`config.mk`:
```
export PLATFORM = asap7
export DESIGN_NAME = fetch_unit
export DESIGN_NICKNAME = d
export VERILOG_FILES = /design/src/rtl/rv32_ooo_pkg.sv /design/src/rtl/fetch_queue.sv /design/src/rtl/fetch_unit.sv
export SDC_FILE = /design/constraint.sdc
export NUM_CORES = 1
export LEC_CHECK = 0
export ABC_CLOCK_PERIOD_IN_PS = 410
export BUFFER_PORTS_ARGS = -buffer_cell BUFx2_ASAP7_75t_R
export CAP_MARGIN = 25
export CORE_MARGIN = 2.5
export CORE_UTILIZATION = 55
export CORNER = TC
export DETAILED_ROUTE_END_ITERATION = 10
export PLACE_DENSITY = 0.86
export RECOVER_POWER = 25
export SKIP_CTS_REPAIR_TIMING = 1
export SYNTH_ARGS = -nofsm -noshare
export SYNTH_HDL_FRONTEND = slang
export SYNTH_SLANG_ARGS = --single-unit
```
`constraint.sdc`:
```
# times in ps, capacitances in fF
create_clock -name clk -period 410 [get_ports clk]
set_input_delay 61.5 -clock clk [delete_from_list [all_inputs] [get_ports clk]]
set_output_delay 61.5 -clock clk [all_outputs]
set_load 0.5 [all_outputs]
```
`src/rtl/rv32_ooo_pkg.sv`:
```
// rtl/rv32_ooo_pkg.sv - shared types and constants for the rv32 OoO front end
package rv32_ooo_pkg;

    localparam int XLEN        = 32;
    localparam int INSTR_BYTES = 4;

    typedef struct packed {
        logic [XLEN-1:0] pc;
        logic [XLEN-1:0] instr;
    } fetch_entry_t;

endpackage

```
`src/rtl/fetch_queue.sv`:
```
// rtl/fetch_queue.sv - circular fetch queue, 2-entry push, 0/1/2-entry pop, flush
// Ports:
//   clk, rst          clock, synchronous active-high reset
//   flush             drop all entries (overrides push and pop)
//   push              write push_entry0/push_entry1 at wr_ptr, wr_ptr+1
//   pop               number of head entries consumed this cycle (0..2)
//   head0, head1      entries at rd_ptr and rd_ptr+1
//   count             number of valid entries
module fetch_queue
    import rv32_ooo_pkg::*;
#(
    parameter int DEPTH = 8,
    localparam int PW = $clog2(DEPTH),
    localparam int CW = PW + 1
) (
    input  logic         clk,
    input  logic         rst,
    input  logic         flush,
    input  logic         push,
    input  fetch_entry_t push_entry0,
    input  fetch_entry_t push_entry1,
    input  logic [1:0]   pop,
    output fetch_entry_t head0,
    output fetch_entry_t head1,
    output logic [CW-1:0] count
);

    fetch_entry_t  mem [DEPTH];
    logic [PW-1:0] rd_ptr;
    logic [PW-1:0] wr_ptr;

    // Storage carries no reset: entries are only observed once count covers them.
    always_ff @(posedge clk) begin
        if (push && !flush && !rst) begin
            mem[wr_ptr]          <= push_entry0;
            mem[wr_ptr + PW'(1)] <= push_entry1;
        end
    end

    always_ff @(posedge clk) begin
        if (rst || flush) begin
            rd_ptr <= '0;
            wr_ptr <= '0;
            count  <= '0;
        end else begin
            if (push) begin
                wr_ptr <= wr_ptr + PW'(2);
            end
            rd_ptr <= rd_ptr + PW'(pop);
            count  <= count + (push ? CW'(2) : CW'(0)) - CW'(pop);
            assert (count <= CW'(DEPTH));
        end
    end

    assign head0 = mem[rd_ptr];
    assign head1 = mem[rd_ptr + PW'(1)];

endmodule

```
`src/rtl/fetch_unit.sv`:
```
// rtl/fetch_unit.sv - dual-issue fetch stage: PC, imem requests, fetch queue to decode
// Ports:
//   clk, rst                     clock, synchronous active-high reset
//   imem_addr1/imem_addr2        pc and pc+4, driven every cycle
//   imem_instr1/imem_instr2      imem data, one cycle after the address
//   redirect_valid/redirect_pc   flush front end and restart at redirect_pc
//   dec_ready                    decode takes every slot marked in dec_valid
//   dec_valid                    {slot1, slot0}; 2'b10 never occurs
//   dec_instr0/1, dec_pc0/1      oldest and next-oldest queued instructions
module fetch_unit
    import rv32_ooo_pkg::*;
#(
    parameter logic [31:0] RESET_PC = 32'h0000_0000,
    parameter int          FQ_DEPTH = 8
) (
    input  logic        clk,
    input  logic        rst,
    output logic [31:0] imem_addr1,
    output logic [31:0] imem_addr2,
    input  logic [31:0] imem_instr1,
    input  logic [31:0] imem_instr2,
    input  logic        redirect_valid,
    input  logic [31:0] redirect_pc,
    input  logic        dec_ready,
    output logic [1:0]  dec_valid,
    output logic [31:0] dec_instr0,
    output logic [31:0] dec_instr1,
    output logic [31:0] dec_pc0,
    output logic [31:0] dec_pc1
);

    localparam int CW = $clog2(FQ_DEPTH) + 1;

    logic [XLEN-1:0] pc;
    logic [XLEN-1:0] req_pc;
    logic            inflight;
    logic [CW-1:0]   count;
    logic [31:0]     credit;
    logic            issue;
    logic            push;
    logic [1:0]      pop;
    fetch_entry_t    push_entry0;
    fetch_entry_t    push_entry1;
    fetch_entry_t    head0;
    fetch_entry_t    head1;

    assign imem_addr1 = pc;
    assign imem_addr2 = pc + 32'(INSTR_BYTES);

    // Reserve room for the pair already in flight plus the pair about to be
    // requested. Pops this cycle are not credited, costing at most one bubble.
    assign credit = 32'(count) + (inflight ? 32'd2 : 32'd0) + 32'd2;
    assign issue  = !redirect_valid && (credit <= 32'(FQ_DEPTH));

    // A response landing in a redirect cycle belongs to the wrong path.
    assign push = inflight && !redirect_valid;

    assign dec_valid = {count >= CW'(2), count >= CW'(1)};
    assign pop       = dec_ready ? ({1'b0, dec_valid[1]} + {1'b0, dec_valid[0]}) : 2'b00;

    assign push_entry0 = '{pc: req_pc, instr: imem_instr1};
    assign push_entry1 = '{pc: req_pc + 32'(INSTR_BYTES), instr: imem_instr2};

    always_ff @(posedge clk) begin
        if (rst) begin
            pc       <= RESET_PC;
            req_pc   <= RESET_PC;
            inflight <= 1'b0;
        end else if (redirect_valid) begin
            pc       <= redirect_pc;
            inflight <= 1'b0;
        end else if (issue) begin
            pc       <= pc + 32'(2 * INSTR_BYTES);
            req_pc   <= pc;
            inflight <= 1'b1;
        end else begin
            inflight <= 1'b0;
        end
    end

    fetch_queue #(
        .DEPTH (FQ_DEPTH)
    ) u_fetch_queue (
        .clk         (clk),
        .rst         (rst),
        .flush       (redirect_valid),
        .push        (push),
        .push_entry0 (push_entry0),
        .push_entry1 (push_entry1),
        .pop         (pop),
        .head0       (head0),
        .head1       (head1),
        .count       (count)
    );

    assign dec_instr0 = head0.instr;
    assign dec_instr1 = head1.instr;
    assign dec_pc0    = head0.pc;
    assign dec_pc1    = head1.pc;

endmodule

```
==> metrics.md, run 1 <==
| Metric | Value |
|---|---|
| Outcome | complete, but fails checks |
| Violated checks | setup timing |
| DRC Markers | 0 |
| Hold WC Path Type | primary input to flop |
| Sw Ratio | 0.2927 |
| Max_cap viols | 0 |
| Synth Warn # | 1 |
| Internal | 0.004048 W |
| ANT nets after route | 0 |
| Total number of vias | 36,206 |
| Count of final setup violators | 151 |
| Register area share after synthesis | 0.3731 |
| Hold path startpoint | imem_instr2[28] |
| Largest family of logic cells by synthesized area | compound AO/OA/AOI/OAI gates |
| Final hold violation count | 0 |
| Sw power | 0.001676 W |
| Final setup margin | -58.93 ps |
| Die height | 33.66 µm |
| CP Class | flop to output pin |
| CORE AREA | 811.4 µm² |
| CP Capture Type | output pin |
| Mapped Cells | 3,744 |
| Final Skew | 13.23 ps |
| Util after Layout | 0.6433 |
| Max-slew violations | 0 |
| Adder-Cell Fraction of Synth Area | 0.001646 |
| Clk buf depth | 3 |
| Non-Filler Instances | 4,450 |
| Commonest non-fill, non-tap cell in the layout | DFFHQNx1 |
| Gr usage total | 0.1063 |
| Die ar. | 1133 µm² |
| Post-synthesis compound-gate area fraction | 0.2939 |
| Cell row count | 105 |
| Combinational power share | 0.367 |
| Dpl cell area | 471.4 µm² |
| GR peak layer | M2 |
| Die span in x | 33.66 µm |
| RR Endpoint | u_fetch_queue.mem[0][54]$_DFFE_PP_ |
| XOR/XNOR share of the synthesized area | 0.01388 |
| Worst-Skew Late Latency | 107 ps |
| CTS tree | built |
| Worst R2R Setup Slack | 8 ps |
| Design area | 522.0 µm² |
| Reg2Reg Depth | 5 |
| WHS | 4.841 ps |
| RSZ-0062 raised after global routing | true |
| Hold depth | 3 |
| Crit path DAT | 407 ps |
| DR iter-0 viols | 828 |
| DRT Pass-1 Iters | 4 |
| Mapped cell area | 451.8 µm² |
| Clock-pin transition on the worst setup and hold timing paths | 20 ps |
| Fill cells | 3,774 |
| Yosys cell types | 37 |
| Crit-path max FO | 5 |
| GR Util M3 | 0.2147 |
| Worst rel slew slack | 0.01963 |
| CTS H-tree depth | 1 |
| Leakage | 560.1 nW |
| Vias in the first global route | 29,800 |
| Hold Path End | u_fetch_queue.mem[3][28]$_DFFE_PP_ |
| Routed WL | 11,890 µm |
| First-pass GRT wire length | 15,930 µm |
| M4 Resource Use GR | 0.04160 |
| GP Congestion | 0.5746 |
| Port bufs | 293 |
| Post-synthesis simple-gate area fraction | 0.2265 |
| Sequential group share of total power | 0.420 |
| TritonCTS Buffers | 31 |
| Placed insts | 4,099 |
| Startpoint Class | flop |
| Vias per cell | 8.136 |
| Worst path required time | 349 ps |
| Syn Area/Cell | 0.1207 µm² |
| Layout cell share with drive strength beyond 1 | 0.4287 |
| Final Critical Period | 468.9 ps |
| Clock Sinks | 578 |
| F_max | 2.133 GHz |
| Worst slew pin tran | 313.7 ps |
| I/O pin total | 294 |
| Pwr dens | 10,970 nW/µm² |
| Diode count | 0 |
| Critical R2R Launch | inflight$_SDFF_PP0_ |
| Setup_tns | -5185 ps |
| Clock share of power | 0.213 |
| Commonest non-fill, non-tap cells in the layout | 576 x DFFHQNx1, 482 x AO21x1, 436 x BUFx2 |
| Starting Density | 0.5568 |
| Largest net degree at the start of global routing | 92 |
| M2 Track Usage GR | 0.2436 |
| Syn-to-layout area delta | 15.54% |
| Syn nets | 3,847 |
| Net count, final | 4,269 |
| Max VDD drop | 0.004862 V |
| Flops & latches, synth | 578 |
| Clk root buf | BUFx8 |
| Overflow after GRT | 0 |
| Fin crit share | 1.144 |
| Routed length per instance | 2.673 µm |
| Detail Placement HPWL | 7198 µm |
==> how the worst max path moves through the flow <==
stage	end	startpoint	slack [ps]	cells after the start
6_report	imem_addr2[28]	imem_addr1[16]$_SDFFE_PP0P_	-59	6
3_3_place_gp	u_fetch_queue.count[3]$_SDFF_PP0_	u_fetch_queue.count[3]$_SDFF_PP0_	19	8
3_5_place_dp	u_fetch_queue.count[3]$_SDFF_PP0_	u_fetch_queue.count[3]$_SDFF_PP0_	13	8
4_1_cts	imem_addr2[30]	imem_addr1[8]$_SDFFE_PP0P_	-80	6
2_1_floorplan	u_fetch_queue.count[3]$_SDFF_PP0_	u_fetch_queue.count[2]$_SDFF_PP0_	15	9
5_1_grt	imem_addr2[28]	imem_addr1[16]$_SDFFE_PP0P_	-67	6
==> power by group through the flow <==
stage | Sequential (W) | Clock, W | Combinational (W)
final | 0.00240 | 0.00122 | 0.00210
after global routing | 0.00242 | 0.00126 | 0.00220
after global placement | 0.00245 | 0 | 0.00194
after CTS | 0.00240 | 0.00121 | 0.00197
after detailed placement | 0.00246 | 0 | 0.00196
after floorplan | 0.00242 | 0 | 0.00152
==> layout make-up <==
type / instances / area [µm²] / area share
clock inverter: 8 / 0.9331 / 0.001788
timing repair inverter: 2 / 0.1750 / 0.0003352
tap: 263 / 7.669 / 0.01469
multi-input combinational: 2465 / 243.7 / 0.4670
inverter: 364 / 16.24 / 0.03112
clock buffer: 46 / 12.06 / 0.02310
sequential: 578 / 168.6 / 0.3230
timing repair buffer: 724 / 72.55 / 0.1390
==> metrics by stage <==
stage	setup slack, ps	power, W
finish	-58.93	0.005725
global placement	18.83	0.004390
global route	-66.53	0.005875
CTS	-80.36	0.005580
floorplan	14.86	0.003947
detailed placement	13.36	0.004413
==> state kept, by name (all words and copies together) (netlist names) <==
signal and cells:
req_pc 32, imem_addr1 32, u_fetch_queue.mem 504, u_fetch_queue.wr_ptr 2, u_fetch_queue.rd_ptr 3, inflight 1
u_fetch_queue.count 4
==> per-layer routing <==
metal  wire, µm  vias up  share of wire
M7            0        -              0
M6            1        0       0.000084
M4         1972      283           0.17
M3         5700     3144           0.48
M2         3926    19378           0.33
M1            -    13397              -
M5          293        4          0.025
==> critical path, stage by stage (launching register included) <==
cell and delay (ps):
DFFHQNx1 66, OR4x1 52, OR5x1 56, OR3x1 43, OR3x1 40, AND2x2 24, BUFx3 17
==> logic make-up (layout without fill, tap and decap cells) <==
family / count (synthesis) / after routing
flops: 578 / 578
simple gates: 1157 / 1158
xor+xnor: 39 / 39
fa+ha+maj: 4 / 4
compound gates: 1264 / 1264
buf+inv: 702 / 1144
==> synthesized netlist by cell type (all sizes together) <==
| cell type | count | area (µm²) |
|---|---|---|
| AND2 | 291 | 25.46 |
| AND3 | 11 | 0.9623 |
| AND4 | 7 | 0.7144 |
| AND5 | 2 | 0.2333 |
| AO21 | 483 | 42.25 |
| AO22 | 12 | 1.648 |
| AO221 | 2 | 0.2916 |
| AO31 | 18 | 4.199 |
| AO32 | 27 | 3.149 |
| AOI21 | 63 | 7.348 |
| AOI211 | 3 | 0.5249 |
| AOI22 | 4 | 0.5832 |
| BUF | 338 | 25.18 |
| DFFHQN | 578 | 168.5 |
| FA | 3 | 0.6124 |
| INV | 364 | 15.92 |
| MAJ | 1 | 0.1312 |
| NAND2 | 386 | 33.77 |
| NOR2 | 212 | 18.60 |
| NOR3 | 5 | 0.8019 |
| OA21 | 262 | 26.74 |
| OA211 | 341 | 39.77 |
| OAI21 | 30 | 3.499 |
| OAI22 | 19 | 2.770 |
| OR2 | 24 | 2.100 |
| OR3 | 191 | 16.72 |
| OR4 | 21 | 2.143 |
| OR5 | 7 | 0.8165 |
| XNOR2 | 23 | 3.703 |
| XOR2 | 16 | 2.566 |
(Power assumes the default switching activity.)
==> inputs of run 2 (changes only) <==
Settings changed: CTS_BUF_LIST set to BUFx8_ASAP7_75t_R.
==> run 2 against run 1 <==
The run still ends with setup timing unresolved; hold slack gained 3.4 ps; die area is the same; clock skew shrank 6.4 ps; clock power grew 9%; cell area grew 0.60%.
==> metrics.md, run 2 (synthesis results as in run 1) <==
| Metric | Value |
|---|---|
| Outcome | complete, but fails checks (unchanged) |
| Violated checks | setup timing (unchanged) |
| Sequential group share of total power | 0.413 (was 0.420) |
| Fill cells | 3,804 (was 3,774) |
| Net count, final | 4,237 (was 4,269) |
| Place WS | 13.36 ps (unchanged) |
| Peak per-stage delay on the critical path | 60 ps (was 66 ps) |
| Layout cell share with drive strength beyond 1 | 0.4253 (was 0.4287) |
| I/O pin total | 294 (unchanged) |
| Crit-path max FO | 6 (was 5) |
| TritonCTS Buffers | 72 (was 31) |
| ANT nets after route | 0 (unchanged) |
| Hold depth | 4 (was 3) |
| Max-slew violations | 0 (unchanged) |
| CTS H-tree depth | 3 (was 1) |
| Cell row count | 105 (unchanged) |
| Vias in the first global route | 30,247 (was 29,800) |
| DRT Pass-1 Iters | 4 (unchanged) |
| Pwr dens | 11,150 nW/µm² (was 10,970 nW/µm²) |
| Starting Density | 0.5568 (unchanged) |
| Routed WL | 12,010 µm (was 11,890 µm) |
| Sequential cell area | 168.6 µm² (about the same) |
| Die height | 33.66 µm (unchanged) |
| Design area | 525.1 µm² (was 522.0 µm²) |
| Clock-pin transition on the worst setup and hold timing paths | 14 ps (was 20 ps) |
| Largest net degree at the start of global routing | 92 (unchanged) |
| GR peak layer | M2 (unchanged) |
| Commonest non-fill, non-tap cells in the layout | 575 x DFFHQNx1, 482 x AO21x1, 385 x INVx1 (was 576 x DFFHQNx1, 482 x AO21x1, 436 x BUFx2) |
| GR Util M3 | 0.2141 (was 0.2147) |
| Worst slew pin tran | 315.7 ps (was 313.7 ps) |
| RR Endpoint | u_fetch_queue.mem[4][14]$_DFFE_PP_ (was u_fetch_queue.mem[0][54]$_DFFE_PP_) |
| Hold WC Path Type | primary input to flop (unchanged) |
| Detail Placement HPWL | 7198 µm (unchanged) |
| Clk root buf | BUFx8 (unchanged) |
| Multi-input gate area | 244.3 µm² (was 243.7 µm²) |
| Gr usage total | 0.1081 (was 0.1063) |
| Count of final setup violators | 145 (was 151) |
| Die ar. | 1133 µm² (unchanged) |
| Reg2Reg Depth | 5 (unchanged) |
| Hold path startpoint | redirect_pc[10] (was imem_instr2[28]) |
| DRC Markers | 0 (unchanged) |
| Critical Path, Cell by Cell | OR5x1, OR3x2, OR4x1, NOR2x1, XNOR2x2, BUFx3 (was OR4x1, OR5x1, OR3x1, OR3x1, AND2x2, BUFx3) |
| Largest register by flop count | u_fetch_queue.mem (unchanged) |
| DR iter-0 viols | 758 (was 828) |
| CP Class | flop to output pin (unchanged) |
| Worst path required time | 349 ps (about the same) |
| Dpl cell area | 471.4 µm² (unchanged) |
| Slowest CP cell | OR5x1 (was DFFHQNx1) |
| Leakage | 573.7 nW (was 560.1 nW) |
| Syn-to-layout area delta | 16.23% (was 15.54%) |
| Final Critical Period | 449.2 ps (was 468.9 ps) |
| F_max | 2.226 GHz (was 2.133 GHz) |
| Final hold violation count | 0 (unchanged) |
| Commonest non-fill, non-tap cell in the layout | DFFHQNx1 (unchanged) |
| Worst rel slew slack | 0.01357 (was 0.01963) |
| Startpoint Class | flop (unchanged) |
| Sw power | 0.001699 W (was 0.001676 W) |
| Sw Ratio | 0.2904 (was 0.2927) |
| CP Capture Type | output pin (unchanged) |
| Port bufs | 293 (unchanged) |
| M2 Track Usage GR | 0.2456 (was 0.2436) |
| Crit path DAT | 388 ps (was 407 ps) |
| Hold Path End | imem_addr1[10]$_SDFFE_PP0P_ (was u_fetch_queue.mem[3][28]$_DFFE_PP_) |
| Vias per cell | 8.137 (was 8.136) |
| CTS tree | built (unchanged) |
| GP Congestion | 0.5746 (unchanged) |
| Max_cap viols | 0 (unchanged) |
| Diode count | 0 (unchanged) |
| Worst-Skew Late Latency | 92 ps (was 107 ps) |
| Final setup margin | -39.18 ps (was -58.93 ps) |
| RSZ-0062 raised after global routing | true (unchanged) |
| M4 Resource Use GR | 0.04448 (was 0.04160) |
| Die span in x | 33.66 µm (unchanged) |
| Routed length per instance | 2.701 µm (was 2.673 µm) |
| Total number of vias | 36,179 (was 36,206) |
| Max VDD drop | 0.003573 V (was 0.004862 V) |
| Worst R2R Setup Slack | 6 ps (was 8 ps) |
| Critical R2R Launch | inflight$_SDFF_PP0_ (unchanged) |
| Combinational power share | 0.361 (was 0.367) |
| Max reg flops | 504 (unchanged) |
| First-pass GRT wire length | 16,090 µm (was 15,930 µm) |
| Internal | 0.004152 W (was 0.004048 W) |
| Clock share of power | 0.227 (was 0.213) |
| WHS | 8.203 ps (was 4.841 ps) |
| Overall power | 0.005852 W (was 0.005725 W) |
| Overflow after GRT | 0 (unchanged) |
| Final Skew | 6.844 ps (was 13.23 ps) |
| CORE AREA | 811.4 µm² (unchanged) |
| Clk buf depth | 3 (unchanged) |
| Clock Sinks | 578 (unchanged) |
| Fin crit share | 1.096 (was 1.144) |
## run 2: stage by stage
stage	instances	utilization	setup TNS, ps
after floorplan	3744	-	0
after global placement	4099	0.5810	0
after detailed placement	4099	0.5810	0
after CTS	4222	0.6016	-5916
after global routing	4446	0.6471	-5125
final	4446	0.6471	-3152
## run 2: power groups by stage
stage               clock, W  sequential, W  combinational (W)
floorplan                  0        0.00242            0.00152
global placement           0        0.00245            0.00194
detailed placement         0        0.00246            0.00196
CTS                  0.00132        0.00241            0.00197
global route         0.00138        0.00243            0.00221
finish               0.00133        0.00241            0.00211
## run 2: layout make-up
| class | instances | area share |
|---|---|---|
| flip-flops and latches | 578 | 0.3212 |
| clock buffers | 83 | 0.02766 |
| repair buffers | 652 | 0.1360 |
| multi-input cells | 2465 | 0.4653 |
| clock inverters | 40 | 0.004193 |
| well taps | 263 | 0.01461 |
| repair inverters | 1 | 0.0001666 |
| inverters | 364 | 0.03093 |
## run 2: critical path: cells and delay by family, from the launching register on
family | cells | cell delay (ps)
xor+xnor | 1 | 41
simple gates | 4 | 183
flops | 1 | 53
buf+inv | 1 | 17
## run 2: worst max path at each step
| stage | end | cells after the start | from | slack (ps) |
|---|---|---|---|---|
| after floorplan | u_fetch_queue.count[3]$_SDFF_PP0_ | 9 | u_fetch_queue.count[2]$_SDFF_PP0_ | 15 |
| after global placement | u_fetch_queue.count[3]$_SDFF_PP0_ | 8 | u_fetch_queue.count[3]$_SDFF_PP0_ | 19 |
| after detailed placement | u_fetch_queue.count[3]$_SDFF_PP0_ | 8 | u_fetch_queue.count[3]$_SDFF_PP0_ | 13 |
| after CTS | imem_addr2[30] | 6 | imem_addr1[8]$_SDFFE_PP0P_ | -70 |
| after global routing | imem_addr2[30] | 6 | imem_addr1[3]$_SDFFE_PP0P_ | -52 |
| final | imem_addr2[30] | 6 | imem_addr1[3]$_SDFFE_PP0P_ | -39 |
## run 2: per-layer routing
metal	routed length, µm	vias to the layer above	share of wire
M1	-	13361	-
M4	2001	307	0.17
M3	5752	3086	0.48
M7	0	-	0
M5	325	6	0.027
M2	3923	19419	0.33
M6	4	0	0.00033
==> inputs of run 3 (changes only) <==
Settings changed: CTS_CLUSTER_DIAMETER set to 20, GPL_TIMING_DRIVEN set to 0, RECOVER_POWER 25 to not set.
==> run 3 against run 2 <==
The run still ends with setup timing unresolved; routed wire length increased by 23%; sequential share of layout area decreased by 0.13 points; non-clock buffer count rose by 121; clock skew up 1.2 ps; power increased by 0.78%; hold slack lost 2.0 ps; sequential cell count stayed put; combinational power increased by 2%; via count grew 8.4%; critical path depth up 1.
==> metrics.md, run 3 (synthesis results as in run 1) <==
| Metric | Value |
|---|---|
| Count of final setup violators | 147 (was 145) |
| Detail Placement HPWL | 10,310 µm (was 7198 µm) |
| CTS H-tree depth | 3 (unchanged) |
| Largest register by flop count | u_fetch_queue.mem (unchanged) |
| Violated checks | setup timing (unchanged) |
| CP bufs+invs | 2 (was 1) |
| Die span in x | 33.66 µm (unchanged) |
| F_max | 2.154 GHz (was 2.226 GHz) |
| ANT nets after route | 0 (unchanged) |
| Hold Path End | imem_addr1[21]$_SDFFE_PP0P_ (was imem_addr1[10]$_SDFFE_PP0P_) |
| CORE AREA | 811.4 µm² (unchanged) |
| Pwr dens | 11,190 nW/µm² (was 11,150 nW/µm²) |
| TritonCTS Buffers | 69 (was 72) |
| Final Skew | 8.020 ps (was 6.844 ps) |
| Hold WC Path Type | primary input to flop (unchanged) |
| Final setup margin | -54.30 ps (was -39.18 ps) |
| Largest delay share family, worst path | simple AND/OR/NAND/NOR gates (unchanged) |
| Vias in the first global route | 32,539 (was 30,247) |
| Fin crit share | 1.132 (was 1.096) |
| Commonest non-fill, non-tap cells in the layout | 577 x DFFHQNx1, 481 x AO21x1, 465 x BUFx2 (was 575 x DFFHQNx1, 482 x AO21x1, 385 x INVx1) |
| Leakage | 567.4 nW (was 573.7 nW) |
| Worst rel slew slack | 0.7000 (was 0.01357) |
| Crit-path max FO | 8 (was 6) |
| DR iter-0 viols | 918 (was 758) |
| RR Endpoint | u_fetch_queue.count[3]$_SDFF_PP0_ (was u_fetch_queue.mem[4][14]$_DFFE_PP_) |
| Starting Density | 0.5568 (unchanged) |
| Max-slew violations | 0 (unchanged) |
| Port bufs | 291 (was 293) |
| Largest net degree at the start of global routing | 12 (was 92) |
| Clk root buf | BUFx8 (unchanged) |
| Clock Sinks | 578 (unchanged) |
| CP Class | flop to output pin (unchanged) |
| Diode count | 0 (unchanged) |
| Routed length per instance | 3.228 µm (was 2.701 µm) |
| Startpoint Class | flop (unchanged) |
| Non-Filler Instances | 4,558 (was 4,446) |
| Gr usage total | 0.1407 (was 0.1081) |
| Critical Path, Cell by Cell | BUFx6f, OR5x1, OR3x2, OR4x1, NOR2x1, XNOR2x2, BUFx3 (was OR5x1, OR3x2, OR4x1, NOR2x1, XNOR2x2, BUFx3) |
| Peak per-stage delay on the critical path | 53 ps (was 60 ps) |
| Worst-Skew Late Latency | 94 ps (was 92 ps) |
| Util after Layout | 0.6494 (was 0.6471) |
| RSZ-0062 raised after global routing | true (unchanged) |
| Critical R2R Launch | u_fetch_queue.count[2]$_SDFF_PP0_ (was inflight$_SDFF_PP0_) |
| Clk buf depth | 3 (unchanged) |
| Final Critical Period | 464.3 ps (was 449.2 ps) |
| Max reg flops | 504 (unchanged) |
| Slowest CP cell | OR3x2 (was OR5x1) |
| Setup_tns | -3450 ps (was -3152 ps) |
| DRC Markers | 0 (unchanged) |
| Cell row count | 105 (unchanged) |
| Clock-pin transition on the worst setup and hold timing paths | 16 ps (was 14 ps) |
| I/O pin total | 294 (unchanged) |
| CTS tree | built (unchanged) |
| Hold path startpoint | redirect_pc[21] (was redirect_pc[10]) |
| Worst slew pin tran | 96.01 ps (was 315.7 ps) |
| Routed WL | 14,710 µm (was 12,010 µm) |
| Final hold violation count | 0 (unchanged) |
| Max VDD drop | 0.003830 V (was 0.003573 V) |
| First-pass GRT wire length | 19,690 µm (was 16,090 µm) |
| Max_cap viols | 0 (unchanged) |
| DRT Pass-1 Iters | 4 (unchanged) |
| Die height | 33.66 µm (unchanged) |
| Worst path required time | 349 ps (about the same) |
| Worst R2R Setup Slack | 11 ps (was 6 ps) |
| Outcome | complete, but fails checks (unchanged) |
| Placed insts | 4,298 (was 4,099) |
| Total number of vias | 39,233 (was 36,179) |
| Hold depth | 4 (unchanged) |
| Net count, final | 4,354 (was 4,237) |
| Vias per cell | 8.608 (was 8.137) |
| CP Capture Type | output pin (unchanged) |
| CP Depth | 7 (was 6) |
| Syn-to-layout area delta | 16.64% (was 16.23%) |
| Crit path DAT | 403 ps (was 388 ps) |
| Overflow after GRT | 0 (unchanged) |
| Die ar. | 1133 µm² (unchanged) |
| Commonest non-fill, non-tap cell in the layout | DFFHQNx1 (unchanged) |
| Reg2Reg Depth | 10 (was 5) |
| GP Congestion | 0.6344 (was 0.5746) |
| Place WS | -14.94 ps (was 13.36 ps) |
| Layout cell share with drive strength beyond 1 | 0.4363 (was 0.4253) |
run 3: stage by stage:
| stage | instance area (µm²) | power (W) | hold WS (ps) |
|---|---|---|---|
| 2_1_floorplan | 451.8 | 0.003947 | 49.56 |
| 3_3_place_gp | 480.6 | 0.004452 | 50.84 |
| 3_5_place_dp | 480.6 | 0.004476 | 51.25 |
| 4_1_cts | 497.1 | 0.005746 | -11.02 |
| 5_1_grt | 526.9 | 0.006031 | 1.039 |
| 6_report | 526.9 | 0.005898 | 6.229 |
run 3: per-layer routing:
layer | routed length (µm) | vias up | global-route usage
M7 | 35 | - | 0.001218
M6 | 24 | 16 | 0.00005353
M5 | 828 | 42 | 0.05212
M4 | 2824 | 737 | 0.06197
M3 | 6820 | 4481 | 0.2753
M2 | 4179 | 20370 | 0.2982
M1 | - | 13587 | -
run 3: how the worst max path moves through the flow:
stage                                             from                                end  slack (ps)
floorplan            u_fetch_queue.count[2]$_SDFF_PP0_  u_fetch_queue.count[3]$_SDFF_PP0_          15
global placement     u_fetch_queue.count[2]$_SDFF_PP0_  u_fetch_queue.count[3]$_SDFF_PP0_          -7
detailed placement   u_fetch_queue.count[2]$_SDFF_PP0_  u_fetch_queue.count[3]$_SDFF_PP0_         -15
CTS                 u_fetch_queue.rd_ptr[0]$_SDFF_PP0_                        dec_pc1[19]         -90
global route                imem_addr1[3]$_SDFFE_PP0P_                     imem_addr2[30]         -65
finish                      imem_addr1[3]$_SDFFE_PP0P_                     imem_addr2[30]         -54
run 3: layout make-up:
| cell class | count | area (µm²) |
|---|---|---|
| clock buffers | 86 | 15.05 |
| plain buffers | 335 | 36.54 |
| repair inverters | 1 | 0.1895 |
| well taps | 263 | 7.669 |
| multi-input cells | 2464 | 243.3 |
| repair buffers | 438 | 38.05 |
| clock inverters | 29 | 1.385 |
| fillers | 3832 | 284.4 |
| flip-flops and latches | 578 | 168.6 |
| inverters | 364 | 16.15 |
run 3: worst reg2reg max path: stages (launching register included):
cell and delay [ps]:
DFFHQNx1 61, BUFx3 31, AND3x1 37, INVx1 15
AND2x2 32, FAx1 65, BUFx3 33, FAx1 27
XNOR2x2 42, XNOR2x2 28, AND2x2 19
run 3: power breakdown:
part | internal (W) | switching, W
registers | 0.00219 | 0.000214
clock network | 0.000722 | 0.000612
logic | 0.00124 | 0.000922
total | 0.00415 | 0.00175
